`src/rtl/wb_store_buffer_pkg.sv`:
```
// Shared types for the writeback store buffer: size encodings, drain FSM
// states and the store-entry record.
package wb_store_buffer_pkg;

   localparam int SB_AW = 32;
   localparam int SB_DW = 32;

   localparam logic [1:0] SZ_BYTE  = 2'b00;
   localparam logic [1:0] SZ_WORD  = 2'b01;
   localparam logic [1:0] SZ_DWORD = 2'b10;

   typedef enum logic [1:0] {
      ST_IDLE  = 2'd0,
      ST_BUSY  = 2'd1,
      ST_DRAIN = 2'd2
   } sb_state_e;

   typedef struct packed {
      logic [SB_AW-1:0] addr;
      logic [SB_DW-1:0] data;
      logic [1:0]       size;
   } sb_entry_t;

   // The reserved size code is stored as a dword so the dcache never sees it.
   function automatic logic [1:0] sb_norm_size(input logic [1:0] s);
      return (s == 2'b11) ? SZ_DWORD : s;
   endfunction

endpackage

```
`src/rtl/wb_store_buffer_addr_match.sv`:
```
// sb_addr_match: per-entry dword-granular address comparators plus the index
// of the youngest matching entry (age measured from the read pointer).
module sb_addr_match #(
   parameter int DEPTH = 4,
   parameter int AW    = 32,
   parameter int IW    = $clog2(DEPTH)
) (
   input  logic [DEPTH-1:0][AW-1:0] ent_addr_i,
   input  logic [DEPTH-1:0]         ent_vld_i,
   input  logic [IW-1:0]            rd_ptr_i,
   input  logic [AW-1:0]            ld_addr_i,
   output logic [DEPTH-1:0]         match_o,
   output logic [IW-1:0]            young_idx_o
);

   logic [IW-1:0] idx;

   for (genvar g = 0; g < DEPTH; g++) begin : g_cmp
      assign match_o[g] = ent_vld_i[g] && (ent_addr_i[g][AW-1:2] == ld_addr_i[AW-1:2]);
   end

   // Walk from oldest to newest; the last hit seen is the youngest.
   always_comb begin
      idx         = '0;
      young_idx_o = '0;
      for (int k = 0; k < DEPTH; k++) begin
         idx = rd_ptr_i + IW'(k);
         if (match_o[idx]) young_idx_o = idx;
      end
   end

endmodule

```
`src/rtl/wb_store_buffer.sv`:
```
// Writeback store buffer: DEPTH-entry FIFO of retired stores drained to the
// dcache with a valid/ack handshake, load-conflict check and halt drain.
// Optional store-to-load forwarding: define WB_STORE_FWD_EN.
module wb_store_buffer
   import wb_store_buffer_pkg::*;
#(
   parameter int DEPTH = 4,
   parameter int AW    = SB_AW,
   parameter int DW    = SB_DW
) (
   input  logic          CLK,
   input  logic          CLR,
   input  logic          v_ex_dcache_write,
   input  logic [AW-1:0] wb_st_addr,
   input  logic [DW-1:0] wb_st_data,
   input  logic [1:0]    wb_st_size,
   input  logic          wb_halt_all,
   input  logic [AW-1:0] ld_chk_addr,
   input  logic          ld_chk_v,
   input  logic          dc_wr_ack,
   output logic          sb_req_valid,
   output logic [AW-1:0] sb_req_addr,
   output logic [DW-1:0] sb_req_data,
   output logic [1:0]    sb_req_size,
   output logic          sb_stall_wb,
   output logic          sb_ld_conflict,
   output logic          sb_drained,
   output logic          sb_overflow_err
`ifdef WB_STORE_FWD_EN
   ,
   output logic          sb_fwd_hit,
   output logic [DW-1:0] sb_fwd_data
`endif
);

   localparam int IW = $clog2(DEPTH);
   localparam int CW = IW + 1;

   logic [DEPTH-1:0][AW-1:0] addr_q;
   logic [DEPTH-1:0][DW-1:0] data_q;
   logic [DEPTH-1:0][1:0]    size_q;
   logic [DEPTH-1:0]         vld_q;
   logic [IW-1:0]            wr_ptr_q, rd_ptr_q;
   logic [CW-1:0]            cnt_q;
   logic                     ovf_q, armed_q, drained_q;
   sb_state_e                state_q;

   logic full, push, pop;
   logic [DEPTH-1:0] match;

   assign full  = (cnt_q == CW'(DEPTH));
   assign push  = v_ex_dcache_write && !full;
   assign pop   = (cnt_q != '0) && dc_wr_ack;

   assign sb_req_valid    = (cnt_q != '0);
   assign sb_req_addr     = sb_req_valid ? addr_q[rd_ptr_q] : '0;
   assign sb_req_data     = sb_req_valid ? data_q[rd_ptr_q] : '0;
   assign sb_req_size     = sb_req_valid ? size_q[rd_ptr_q] : '0;
   assign sb_stall_wb     = full;
   assign sb_drained      = drained_q;
   assign sb_overflow_err = ovf_q;

`ifdef WB_STORE_FWD_EN
   logic [IW-1:0] young;
   logic          exact;
`else
   logic [IW-1:0] young_unused;
`endif

   sb_addr_match #(.DEPTH(DEPTH), .AW(AW), .IW(IW)) u_match (
      .ent_addr_i  (addr_q),
      .ent_vld_i   (vld_q),
      .rd_ptr_i    (rd_ptr_q),
      .ld_addr_i   (ld_chk_addr),
      .match_o     (match),
`ifdef WB_STORE_FWD_EN
      .young_idx_o (young)
`else
      .young_idx_o (young_unused)
`endif
   );

`ifdef WB_STORE_FWD_EN
   // Forward only when the youngest overlapping store covers the load exactly.
   assign exact          = (addr_q[young] == ld_chk_addr) && (size_q[young] == SZ_DWORD);
   assign sb_fwd_hit     = ld_chk_v && (|match) && exact;
   assign sb_fwd_data    = sb_fwd_hit ? data_q[young] : '0;
   assign sb_ld_conflict = ld_chk_v && (|match) && !exact;
`else
   assign sb_ld_conflict = ld_chk_v && (|match);
`endif

   // Entry storage and valid bits; push writes at the tail, pop clears the head.
   always_ff @(posedge CLK or negedge CLR) begin
      if (!CLR) begin
         addr_q <= '0;
         data_q <= '0;
         size_q <= '0;
         vld_q  <= '0;
      end else begin
         if (pop) vld_q[rd_ptr_q] <= 1'b0;
         if (push) begin
            addr_q[wr_ptr_q] <= wb_st_addr;
            data_q[wr_ptr_q] <= wb_st_data;
            size_q[wr_ptr_q] <= sb_norm_size(wb_st_size);
            vld_q[wr_ptr_q]  <= 1'b1;
         end
      end
   end

   // Pointers wrap naturally at DEPTH (power of two); count tracks occupancy.
   always_ff @(posedge CLK or negedge CLR) begin
      if (!CLR) begin
         wr_ptr_q <= '0;
         rd_ptr_q <= '0;
         cnt_q    <= '0;
      end else begin
         if (push) wr_ptr_q <= wr_ptr_q + 1'b1;
         if (pop)  rd_ptr_q <= rd_ptr_q + 1'b1;
         case ({push, pop})
            2'b10:   cnt_q <= cnt_q + 1'b1;
            2'b01:   cnt_q <= cnt_q - 1'b1;
            default: cnt_q <= cnt_q;
         endcase
      end
   end

   // Sticky error, halt arming and registered drained flag.
   always_ff @(posedge CLK or negedge CLR) begin
      if (!CLR) begin
         ovf_q     <= 1'b0;
         armed_q   <= 1'b0;
         drained_q <= 1'b0;
      end else begin
         ovf_q     <= ovf_q | (v_ex_dcache_write && full) | (push && wb_st_size == 2'b11);
         armed_q   <= armed_q | wb_halt_all;
         drained_q <= armed_q && (cnt_q == '0);
      end
   end

   // Drain controller: DRAIN once halt is armed, still accepting pushes.
   always_ff @(posedge CLK or negedge CLR) begin
      if (!CLR) begin
         state_q <= ST_IDLE;
      end else if (armed_q) begin
         state_q <= ST_DRAIN;
      end else begin
         case (state_q)
            ST_IDLE: if (push) state_q <= ST_BUSY;
            ST_BUSY: if (pop && !push && cnt_q == CW'(1)) state_q <= ST_IDLE;
            default: state_q <= state_q;
         endcase
      end
   end

endmodule

```
`config.mk`:
```
export PLATFORM = ihp-sg13g2
export DESIGN_NAME = wb_store_buffer
export DESIGN_NICKNAME = d
export VERILOG_FILES = /design/src/rtl/wb_store_buffer_pkg.sv /design/src/rtl/wb_store_buffer_addr_match.sv /design/src/rtl/wb_store_buffer.sv
export SDC_FILE = /design/constraint.sdc
export NUM_CORES = 1
export LEC_CHECK = 0
export ABC_CLOCK_PERIOD_IN_PS = 1500
export BUFFER_PORTS_ARGS = -buffer_cell sg13g2_buf_2
export CORE_MARGIN = 20
export CORE_UTILIZATION = 58
export DETAILED_ROUTE_END_ITERATION = 10
export PLACE_DENSITY = 0.8
export SLEW_MARGIN = 20
export SYNTH_ARGS = -nofsm -noshare
export SYNTH_HDL_FRONTEND = slang
export SYNTH_SLANG_ARGS = --single-unit
```
`constraint.sdc`:
```
create_clock -name CLK -period 1.5 [get_ports CLK]
set_clock_uncertainty 0.05 [all_clocks]
set_input_delay 0.15 -clock CLK [delete_from_list [all_inputs] [get_ports CLK]]
set_output_delay 0.15 -clock CLK [all_outputs]
set_load 0.005 [all_outputs]
```
# After elaboration in Yosys (flattened, before gate mapping)
# Index checks and enable logic that the tools add are counted.
# classes
n_reduce_logical	17
n_lt_le_gt_ge	4
mux	24
n_addsub	4
eq_ne	8
bitwise	6
# op_table
op	count
$bwmux 128	2
$mux 32	5
$bmux 32 s2	2
$eq 30x30->1	4
$demux 32 s2	1
$logic_and 1x1->1	12
$bwmux 8	1
$mux 2	4
$mux 4	2
$lt 2x3->1 const B	2
$pmux 3 s2	1
$add 2x1->2 const B	2
$and 4x4->4	1
$bmux 2 s2	1
$demux 1 s2	2
$demux 2 s2	1
$eq 2x2->1 const B	2
$ge 2x1->1 const B	2
$not 4->4	1
$or 4x4->4	1
$reduce_or 4->1	1
$add 3x1->3 const B	1
$eq 3x3->1 const B	1
$logic_not 3->1	1
7 further kinds	10
# totals
in_bits	104
reg_bits	278
wordCells	82
out_inout_bits	71

# Depth between registers and ports, before layout
# Gate-level depths: netlist of run 1.
# depth
depth_word	9
mapped_depth	9
ltp_nobuf	5

# Modules after synthesis
# A second synthesis of run 1 with hierarchy kept.
# unflattened
cells_unflattened	969
hier_area_um2	25873.3
# modules_own_cells
module	cells_per_inst	instances	seq_area_each_um2	area_per_inst_um2
wb_store_buffer	793	1	13618.9	23498.3
sb_addr_match	176	1	0.0	2375.0

# Least setup slack after synthesis of run 1
# OpenSTA, ideal clock, no wires.
# synth_path
kind	register to output
from	reg rd_ptr_q[0]
to	out sb_req_data[24]
n_path_buf	3
path_stages_with_launch	6
required_time_ns	1.300
path_slack_ns	0.403
arrival_time_ns	0.897
cell_sequence	dfrbpq_1 buf_2 buf_4 buf_4 mux4_1 and2_1
# synth_between
elab_chain_len	3
# synth_rtl
item	line_no	text
start: declaration	wb_store_buffer.sv:43	logic [IW-1:0] wr_ptr_q, rd_ptr_q;
start signal: assignment	wb_store_buffer.sv:119	if (pop) rd_ptr_q <= rd_ptr_q + 1'b1;
$bmux 32 s2	wb_store_buffer.sv:57	assign sb_req_data = sb_req_valid ? data_q[rd_ptr_q] : '0;
$mux 32 (not written as such)	wb_store_buffer.sv:57	
$mux 32	wb_store_buffer.sv:57	
end: declaration	wb_store_buffer.sv:23	output logic [DW-1:0] sb_req_data,
# Every way passes these cells. The select of a mux whose other input is x is not followed.

# Worst setup path after layout of run 1
# layout_path
from	reg addr_q[36] in the netlist's numbering
to	out sb_ld_conflict
# layout_between
elab_chain_len	4
# layout_rtl
item	line_no	text
start: declaration	wb_store_buffer.sv:39	logic [DEPTH-1:0][AW-1:0] addr_q;
start signal: indexed assignment	wb_store_buffer.sv:103	addr_q[wr_ptr_q] <= wb_st_addr;
$eq 30x30->1	wb_store_buffer_addr_match.sv:19	assign match_o[g] = ent_vld_i[g] && (ent_addr_i[g][AW-1:2] == ld_addr_i[AW-1:2]);
$logic_and 1x1->1	wb_store_buffer_addr_match.sv:19	
$reduce_or 4->1	wb_store_buffer.sv:90	assign sb_ld_conflict = ld_chk_v && (|match);
$logic_and 1x1->1	wb_store_buffer.sv:90	
end: declaration	wb_store_buffer.sv:26	output logic sb_ld_conflict,
# Every way passes these cells.

==> flow_summary.json, run 1 <==
{
  "status": "finished with violations",
  "violations": "negative setup slack",
  "htreeDepth": 3,
  "drtIter0Drc": 395,
  "synth_top_cell_by_area": "dfrbpq_1",
  "wl_metal3_um": 22300,
  "grt-ovfl-total": 0,
  "synth_compound_area_frac": 0.00649,
  "place_inst": 1207,
  "finalPower_uw": 35200,
  "grt_max_degree": 10,
  "hpwlAfterDp_um": 37900,
  "antenna_cells": 0,
  "tns_ns": -0.0701,
  "metal2Wirelength_um": 26500,
  "vias": 8766,
  "track_usage": 0.105,
  "worst_pin_slew_ns": 0.254,
  "drtPass1Iterations": 5,
  "drv_cap": 0,
  "finalWeightedCongestion": 0.539,
  "fin_area_um2": 30200,
  "drv_slew": 0,
  "swShare": 0.237,
  "min_period_over_period": 1.05,
  "arrival_ns": 1.37,
  "drc": 0,
  "cts.path.max_buffers": 3,
  "placed_cell_area_um2": 27000,
  "clk_pin_slew_ns": 0.03,
  "worst_slack_ns": -0.0701,
  "drv_fanout": 0,
  "taps": 0,
  "synth_comb_area_leader": "multiplexers",
  "antenna_found_initial": 0,
  "cts_root_buf": "buf_8",
  "stdcell_count": 1315,
  "synth_top_area_share": 0.542,
  "cp_data_required_time_ns": 1.30,
  "vdd_drop_max_mv": 13.9,
  "clk_latency_ns": 0.30,
  "die_w_um": 248,
  "path_max_fanout": 3,
  "drt-wirelength-per-cell_um": 37.9,
  "drive_gt1_frac": 0.241,
  "syn-num-nets": 1056,
  "synth_area_leaders": "dfrbpq_1 (54%), mux2_1 (19%), mux4_1 (10%), xnor2_1 (7.2%), and2_1 (2.4%)",
  "first_global_vias": 9560,
  "max_freq_ghz": 0.637,
  "power_density_nw_per_um2": 1160,
  "syn_to_final_growth_pct": 20.3,
  "finalSetupViolCount": 1,
  "rows": 54,
  "cts_tree": "done",
  "die-area_um2": 61600,
  "wl_um": 49900,
  "worst_setup_path_start_kind": "register",
  "ant_nets": 0,
  "power_frac_seq": 0.482,
  "fin_nets": 1415,
  "synthMuxAreaShare": 0.289,
  "seq_area_um2": 13600,
  "hold_path.class": "in2reg",
  "synth_warnings": 1,
  "chipHeight_um": 248,
  "netlist_instances": 952,
  "power_frac_clock": 0.184,
  "portBuffers": 172,
  "fillCellCount": 1671,
  "synth_xor_area_frac": 0.0728,
  "end_kind": "output pin",
  "yosysUniqueCellTypes": 28,
  "slew_headroom": 0.899,
  "hold_ws_ns": 0.0232,
  "grt_pass1_wl_um": 73900,
  "p_leak_uw": 1.05,
  "avgSynthCellArea_um2": 26.4,
  "p_sw_uw": 8360,
  "viasPerCell": 6.67,
  "multiInputGateArea_um2": 10600,
  "critPathKind": "reg2out",
  "internal_power_uw": 26900,
  "synth.ff_latch_count": 278,
  "hold_viol": 0,
  "clkSinkCount": 278,
  "ios": 175,
  "rsz0062_at_grt": "yes",
  "finalCriticalPeriod_ns": 1.57,
  "synth-simple-area-share": 0.0512,
  "initial_core_util": 0.593,
  "comb_power_share": 0.334,
  "numCtsBuffers": 44,
  "synth_area_um2": 25100,
  "yosysSeqAreaShare": 0.542,
  "core_um2": 42400,
  "wl_metal4_um": 998
}
-- routing by layer --
metal	vias up	part of all wire	global-route usage
Metal3	118	0.45	0.167
Metal5	-	0	0
Metal4	0	0.020	0
Metal2	4182	0.53	0.261
Metal1	4466	-	-
-- synth_stat cells --
cell type / number
dfrbpq_1: 278
mux2_1: 262
xnor2_1: 124
and2_1: 67
mux4_1: 66
nand4_1: 28
buf_4: 17
buf_1: 15
buf_2: 15
buf_8: 11
nand2_1: 10
o21ai_1: 10
nor4_1: 8
inv_1: 7
nand3_1: 6
a21oi_1: 4
buf_16: 4
nand2b_1: 3
nand3b_1: 3
nor2_1: 3
a22oi_1: 2
or2_1: 2
xor2_1: 2
a21oi_2: 1
nor2_2: 1
nor2b_1: 1
nor4_2: 1
or3_1: 1
-- power by group through the flow --
stage / combinational, µW / sequential (µW) / clock [µW]
floorplan: 8250 / 16300 / 0
global placement: 11200 / 16900 / 0
detailed placement: 11400 / 17000 / 0
CTS: 11600 / 16900 / 6500
global route: 12700 / 17300 / 6760
finish: 11800 / 17000 / 6470
-- placed cells by master, fill, tap and decap left out, types with 3 or more instances in the layout --
master and n:
a21oi_1 3, and2_1 67, buf_1 77, buf_16 41
buf_2 220, buf_4 15, buf_8 21, dfrbpq_1 270
dfrbpq_2 8, dlygate4sd3_1 50, inv_1 7, mux2_1 262
mux4_1 66, nand2_1 10, nand2b_1 3, nand3_1 6
nand3b_1 3, nand4_1 28, nor2_1 3, nor4_2 7
o21ai_1 10, xnor2_1 124
-- critical path: stages (launching register included) --
cell      delay (ns)
dfrbpq_1        0.22
xnor2_1         0.17
nand4_1         0.18
nor4_1          0.18
a22oi_1         0.12
a21oi_2         0.09
buf_2           0.10
-- worst paths after layout --
path,end,slack [ns],cells after the start,start
worst min register to register,size_q[6],0.24,2,size_q[6]
worst max-delay path,sb_ld_conflict,-0.07,6,addr_q[36]
min in group asynchronous,data_q[36],0.11,2,CLR
worst max register to register,data_q[17],0.13,6,cnt_q[1]
max in group asynchronous,data_q[120],0.82,5,CLR
worst min-delay path,data_q[98],0.02,2,wb_st_data[2]
-- sequential cells by signal, summed over array words and instances, names as in the netlist --
signal and cells:
data_q 128, sb_overflow_err 1, sb_drained 1, vld_q 4, addr_q 128, wr_ptr_q 2
size_q 8, rd_ptr_q 2, armed_q 1, cnt_q 3
-- per-stage QoR --
step	util	setup WS [ns]
after floorplan	-	0.403
after global placement	0.637	0.118
after detailed placement	0.637	0.105
after CTS	0.706	-0.0623
after global routing	0.713	-0.153
final	0.713	-0.0701
-- logic make-up after synthesis --
logic type,Yosys count
flip-flops,278
buffers and inverters,69
AND/OR/NAND/NOR,134
AO/OA/AOI/OAI,17
XOR/XNOR,126
multiplexers,328
-- area by class of cell --
class,count,share of cell area
flip-flops and latches,278,0.451
clock buffers,49,0.0670
multi-input cells,605,0.351
inverters,7,0.00126
repair buffers,375,0.130
clock inverters,1,0.000240
-- timing repair --
action                                 4_1_cts  5_1_grt
setup buffers                                1        6
endpoints found under the hold margin      132       11
setup endpoints to repair                   63       56
resized for setup                           23       27
pin swaps                                   12       21
hold buffers                                45        5
No activity file was read; power rests on OpenSTA's default activity.
==> run 2: changes to the inputs <==
--- a/config.mk
+++ b/config.mk
@@ -8,10 +8,11 @@
 export ABC_CLOCK_PERIOD_IN_PS = 1500
 export BUFFER_PORTS_ARGS = -buffer_cell sg13g2_buf_2
 export CORE_MARGIN = 20
-export CORE_UTILIZATION = 58
+export CORE_UTILIZATION = 59
 export DETAILED_ROUTE_END_ITERATION = 10
-export PLACE_DENSITY = 0.8
+export PLACE_DENSITY = 0.81
 export SLEW_MARGIN = 20
 export SYNTH_ARGS = -nofsm -noshare
 export SYNTH_HDL_FRONTEND = slang
+export SYNTH_HIERARCHICAL = 1
 export SYNTH_SLANG_ARGS = --single-unit
==> run 2 against run 1 <==
Net effect:
- the run still ends with negative setup slack unresolved
- non-clock buffer count increased by 2
- sequential power about the same
- count of clock-buffer cells in the layout unchanged
- core utilization hardly changed
- global-route usage is 0.11 points higher
- wire length rose by 1.3%
- critical path type unchanged
==> flow_summary.json, run 2 <==
{
  "synth_warnings": 4,
  "worstPathCellList": "xor2_1, nor4_2, nand4_1, nor4_2, nor4_2, nor2b_1, buf_2",
  "hold_ws_ns": 0.0123,
  "end_kind": "output pin",
  "slowest_delay_ns": 0.21,
  "placed_cell_area_um2": 27300,
  "crit_path_frequent_cell": "nor4_2",
  "drtIter0Drc": 387,
  "grt_pass1_wl_um": 74700,
  "fillCellCount": 1651,
  "rows": 54,
  "p_sw_uw": 8300,
  "synth_area_um2": 25800,
  "status": "finished with violations",
  "chipHeight_um": 249,
  "critPathSlowestCell": "nor4_2",
  "layout_commonest_cell": "dfrbpq_1",
  "syn-num-nets": 1060,
  "viasPerCell": 6.66,
  "die-area_um2": 62000,
  "hold_path.class": "in2reg",
  "drv_fanout": 0,
  "drt-wirelength-per-cell_um": 38.2,
  "mostFrequentLayoutCells": "dfrbpq_1 (272), mux2_1 (265), buf_2 (219), xnor2_1 (90), buf_1 (88)",
  "htreeDepth": 3,
  "initial_core_util": 0.606,
  "fin_area_um2": 30300,
  "cts_tree": "done",
  "core_um2": 42500,
  "syn_to_final_growth_pct": 17.8,
  "slew_headroom": 0.879,
  "finalWeightedCongestion": 0.536,
  "drc": 0,
  "finalSetupViolCount": 1,
  "cp_data_required_time_ns": 1.30,
  "netlist_instances": 956,
  "max_freq_ghz": 0.611,
  "clk_pin_slew_ns": 0.03,
  "rsz0062_at_grt": "yes",
  "cts_root_buf": "buf_8",
  "worst_pin_slew_ns": 0.303,
  "p_leak_uw": 1.05,
  "arrival_ns": 1.44,
  "stdcell_count": 1321,
  "vias": 8800,
  "grt-ovfl-total": 0,
  "wl_um": 50500,
  "power_frac_clock": 0.186,
  "power_density_nw_per_um2": 1150,
  "reg_top3": "addr_q: 128 flops, data_q: 128 flops, size_q: 8 flops",
  "power_frac_seq": 0.484,
  "cts.path.max_buffers": 3,
  "finalCriticalPeriod_ns": 1.64,
  "path_max_fanout": 3,
  "portBuffers": 172,
  "drv_slew": 0,
  "drtPass1Iterations": 4,
  "die_w_um": 249,
  "track_usage": 0.106,
  "ant_nets": 0,
  "critPathKind": "reg2out",
  "comb_power_share": 0.331,
  "avgSynthCellArea_um2": 26.9,
  "antenna_found_initial": 0,
  "grt_max_degree": 9,
  "drive_gt1_frac": 0.241,
  "fin_nets": 1421,
  "drv_cap": 0,
  "vdd_drop_max_mv": 22.7,
  "ios": 175,
  "internal_power_uw": 26600,
  "swShare": 0.238,
  "violations": "negative setup slack",
  "antenna_cells": 0,
  "clk_latency_ns": 0.31,
  "first_global_vias": 9672,
  "clkSinkCount": 278,
  "hold_viol": 0,
  "worst_slack_ns": -0.136,
  "hpwlAfterDp_um": 38200,
  "finalPower_uw": 34900,
  "place_inst": 1225,
  "numCtsBuffers": 44,
  "min_period_over_period": 1.09,
  "worst_setup_path_start_kind": "register",
  "taps": 0
}
[run 2: cell types whose count changed in the layout (fill, tap and decap cells not counted), sizes merged, moves of 4 or more]
| cell | before | now |
|---|---|---|
| o21ai | 10 | 6 |
| buf | 374 | 383 |
| xor2 | 2 | 32 |
| nand4 | 28 | 24 |
| a21o | 0 | 5 |
| xnor2 | 124 | 90 |
| dlygate4sd3 | 50 | 43 |
| nor4 | 9 | 15 |
[run 2: per-layer routing]
metal   wire, µm  vias to the layer above  global-route usage
Metal1         -                     4483                   -
Metal2     26900                     4122               0.265
Metal3     21700                      193               0.162
Metal4      1900                        2             0.00708
Metal5         0                        -                   0
[run 2: final cells by class]
type,instances,area [µm²],area share
Clock inverter,1,7.26,0.000239
Inverter,5,32.7,0.00108
Timing Repair Buffer,377,3870,0.128
Clock buffer,49,2030,0.0668
Multi-Input combinational cell,611,10800,0.355
Sequential cell,278,13600,0.449
[run 2: through the flow]
stage | utilization | setup TNS, ns | setup slack (ns)
final | 0.713 | -0.136 | -0.136
after global routing | 0.713 | -0.244 | -0.244
after CTS | 0.709 | -0.161 | -0.161
after detailed placement | 0.643 | 0 | 0.0324
after global placement | 0.643 | 0 | 0.101
after floorplan | - | 0 | 0.401
[run 2: path summary, 6_finish.rpt]
check | startpoint | endpoint | slack, ns | cells past startpoint
max in group asynchronous | CLR | data_q[37] | 0.74 | 4
setup reg to reg | cnt_q[1] | size_q[2] | 0.15 | 7
setup / recovery | addr_q[36] | sb_ld_conflict | -0.14 | 7
min in group asynchronous | CLR | data_q[9] | 0.06 | 1
hold / removal | wb_st_addr[2] | addr_q[98] | 0.01 | 2
hold reg to reg | armed_q | sb_drained | 0.22 | 2
[run 2: worst max-delay path, delay by kind of cell (launching register included)]
family                 cells  cell delay, ns
buffers and inverters      1            0.09
XOR/XNOR                   1            0.13
AND/OR/NAND/NOR            5            0.72
flip-flops                 1            0.19
[run 2: power groups by stage]
stage	Clock, µW	Combinational, µW	Sequential [µW]
floorplan	0	8450	16200
global placement	0	11000	16800
detailed placement	0	11100	16900
CTS	6500	11400	16900
global route	6780	12300	17200
finish	6470	11600	16900
[run 2: repair_timing]
item	CTS	global route
endpoints found under the hold margin	89	7
setup endpoints to repair	61	62
setup buffers	3	0
pin swaps	9	4
resized for setup	23	21
hold buffers	38	5
==> run 3: changes to the inputs <==
--- a/config.mk
+++ b/config.mk
@@ -5,12 +5,13 @@
 export SDC_FILE = /design/constraint.sdc
 export NUM_CORES = 1
 export LEC_CHECK = 0
+export ABC_AREA = 1
 export ABC_CLOCK_PERIOD_IN_PS = 1500
 export BUFFER_PORTS_ARGS = -buffer_cell sg13g2_buf_2
 export CORE_MARGIN = 20
 export CORE_UTILIZATION = 59
 export DETAILED_ROUTE_END_ITERATION = 10
-export PLACE_DENSITY = 0.81
+export PLACE_DENSITY = 0.8
 export SLEW_MARGIN = 20
 export SYNTH_ARGS = -nofsm -noshare
 export SYNTH_HDL_FRONTEND = slang
==> run 3 against run 2 <==
Net effect:
- the run still ends with negative setup slack unresolved
- critical path depth up 2
- count of clock-buffer cells in the layout unchanged
- synthesized cell count up 87%
- sequential cell count unchanged
- via count up 57%
- sequential power about the same
- clock power up 0.8%
- die area up 4.9%
- wire length up 23%
- synthesized area up 5.8%
- final cell count up 63%
- first-iteration DRC count rose to 2.7 times the previous value
==> flow_summary.json, run 3 <==
{
  "status": "finished with violations",
  "violations": "negative setup slack",
  "track_usage": 0.121,
  "antenna_found_initial": 0,
  "syn_to_final_growth_pct": 18.0,
  "finalSetupViolCount": 2,
  "finalCriticalPeriod_ns": 1.56,
  "die_w_um": 255,
  "slowest_delay_ns": 0.23,
  "reg_top3": "addr_q: 128 flops, data_q: 128 flops, size_q: 8 flops",
  "drv_fanout": 0,
  "worstPathCellList": "inv_4, nand2_2, buf_8, buf_8, buf_8, o21ai_1, a221oi_1, nor2_1, buf_2",
  "cts_root_buf": "buf_8",
  "hold_path.class": "in2reg",
  "path_max_fanout": 8,
  "drv_cap": 0,
  "drtIter0Drc": 1036,
  "worst_setup_path_start_kind": "register",
  "synth_warnings": 4,
  "clk_pin_slew_ns": 0.03,
  "drc": 0,
  "power_density_nw_per_um2": 1070,
  "p_leak_uw": 1.09,
  "netlist_instances": 1783,
  "hold_viol": 0,
  "rsz0062_at_grt": "yes",
  "cp_num_buf_inv": 5,
  "cp_top_family": "buffers and inverters",
  "taps": 0,
  "die-area_um2": 65000,
  "place_inst": 2085,
  "slew_headroom": 0.867,
  "viasPerCell": 6.40,
  "ios": 175,
  "stdcell_count": 2157,
  "worst_slack_ns": -0.0551,
  "drtPass1Iterations": 5,
  "avgSynthCellArea_um2": 15.3,
  "cp_data_required_time_ns": 1.30,
  "clkSinkCount": 278,
  "arrival_ns": 1.36,
  "critPathSlowestCell": "a221oi_1",
  "mostFrequentLayoutCells": "nand2_1 (327), o21ai_1 (268), nor2_1 (233), dfrbpq_1 (217), buf_2 (216)",
  "synth_area_um2": 27200,
  "grt_max_degree": 9,
  "fin_nets": 2257,
  "core_um2": 45400,
  "cts.path.max_buffers": 3,
  "clk_latency_ns": 0.31,
  "initial_core_util": 0.600,
  "htreeDepth": 3,
  "vias": 13800,
  "portBuffers": 172,
  "grt-ovfl-total": 0,
  "syn-num-nets": 1887,
  "vdd_drop_max_mv": 13.6,
  "rows": 56,
  "grt_pass1_wl_um": 93000,
  "crit_path_frequent_cell": "buf_8",
  "numCtsBuffers": 44,
  "hold_ws_ns": 0.0249,
  "max_freq_ghz": 0.643,
  "drt-wirelength-per-cell_um": 28.8,
  "drive_gt1_frac": 0.248,
  "min_period_over_period": 1.04,
  "ant_nets": 0,
  "drv_slew": 0,
  "fillCellCount": 2023,
  "cts_tree": "done",
  "chipHeight_um": 255,
  "end_kind": "output pin",
  "critPathKind": "reg2out",
  "finalWeightedCongestion": 0.544,
  "worst_pin_slew_ns": 0.334,
  "first_global_vias": 13100,
  "hpwlAfterDp_um": 47800,
  "layout_commonest_cell": "nand2_1",
  "antenna_cells": 0,
  "finalPower_uw": 34400,
  "wl_um": 62100
}
==> run 3: worst register-to-register path, stage delays in order, from the launching register on <==
cell	delay, ns
dfrbpq_1	0.22
nor2_2	0.13
a21oi_2	0.13
nand2b_1	0.15
buf_2	0.18
buf_4	0.13
buf_1	0.14
nand2_1	0.08
o21ai_1	0.05
==> run 3: repair_timing <==
action | CTS | global route
setup buffers | 7 | 13
pin swaps | 7 | 68
cloned | 0 | 0
gates resized for setup | 45 | 173
endpoints found under the hold margin | 2 | 1
hold buffers | 2 | 1
endpoints found under the setup margin | 67 | 70
==> run 3: final cells by class <==
cell class                      instances  area (µm²)  area share
Sequential cell                       278       13700       0.427
Timing Repair Buffer                  432        4450       0.138
Inverter                              208        1220      0.0378
Clock inverter                          1        7.26    0.000226
Multi-Input combinational cell       1189       10700       0.334
Clock buffer                           49        2030      0.0630
==> run 3: per-stage QoR <==
stage	instance area, µm²	setup WS, ns	TNS, ns	util
6_report	32200	-0.0551	-0.0652	0.708
5_1_grt	32200	-0.105	-2.25	0.708
4_1_cts	31400	-0.0296	-0.124	0.691
3_5_place_dp	29000	0.0899	0	0.639
3_3_place_gp	29000	0.130	0	0.639
2_1_floorplan	27200	0.489	0	-
==> run 3: path summary, 6_finish.rpt <==
kind	slack, ns	cells after the start	to	start
worst max-delay path	-0.06	9	sb_req_addr[4]	rd_ptr_q[0]
worst min-delay path	0.02	3	data_q[26]	wb_st_data[26]
worst max register to register	0.11	8	addr_q[102]	cnt_q[1]
worst min register to register	0.23	2	sb_drained	armed_q
max in group asynchronous	0.42	5	armed_q	CLR
min in group asynchronous	0.36	2	data_q[103]	CLR
==> run 3: power breakdown <==
part	internal [µW]	total [µW]	switching, µW
clock network	4300	6520	2220
logic	5070	11200	6130
registers	14900	16700	1810
total	24200	34400	10200
==> run 3: metal layers <==
metal / wire length (µm) / GRT usage
Metal2: 31300 / 0.309
Metal3: 26700 / 0.187
Metal4: 4080 / 0.00335
Metal5: 51 / 0
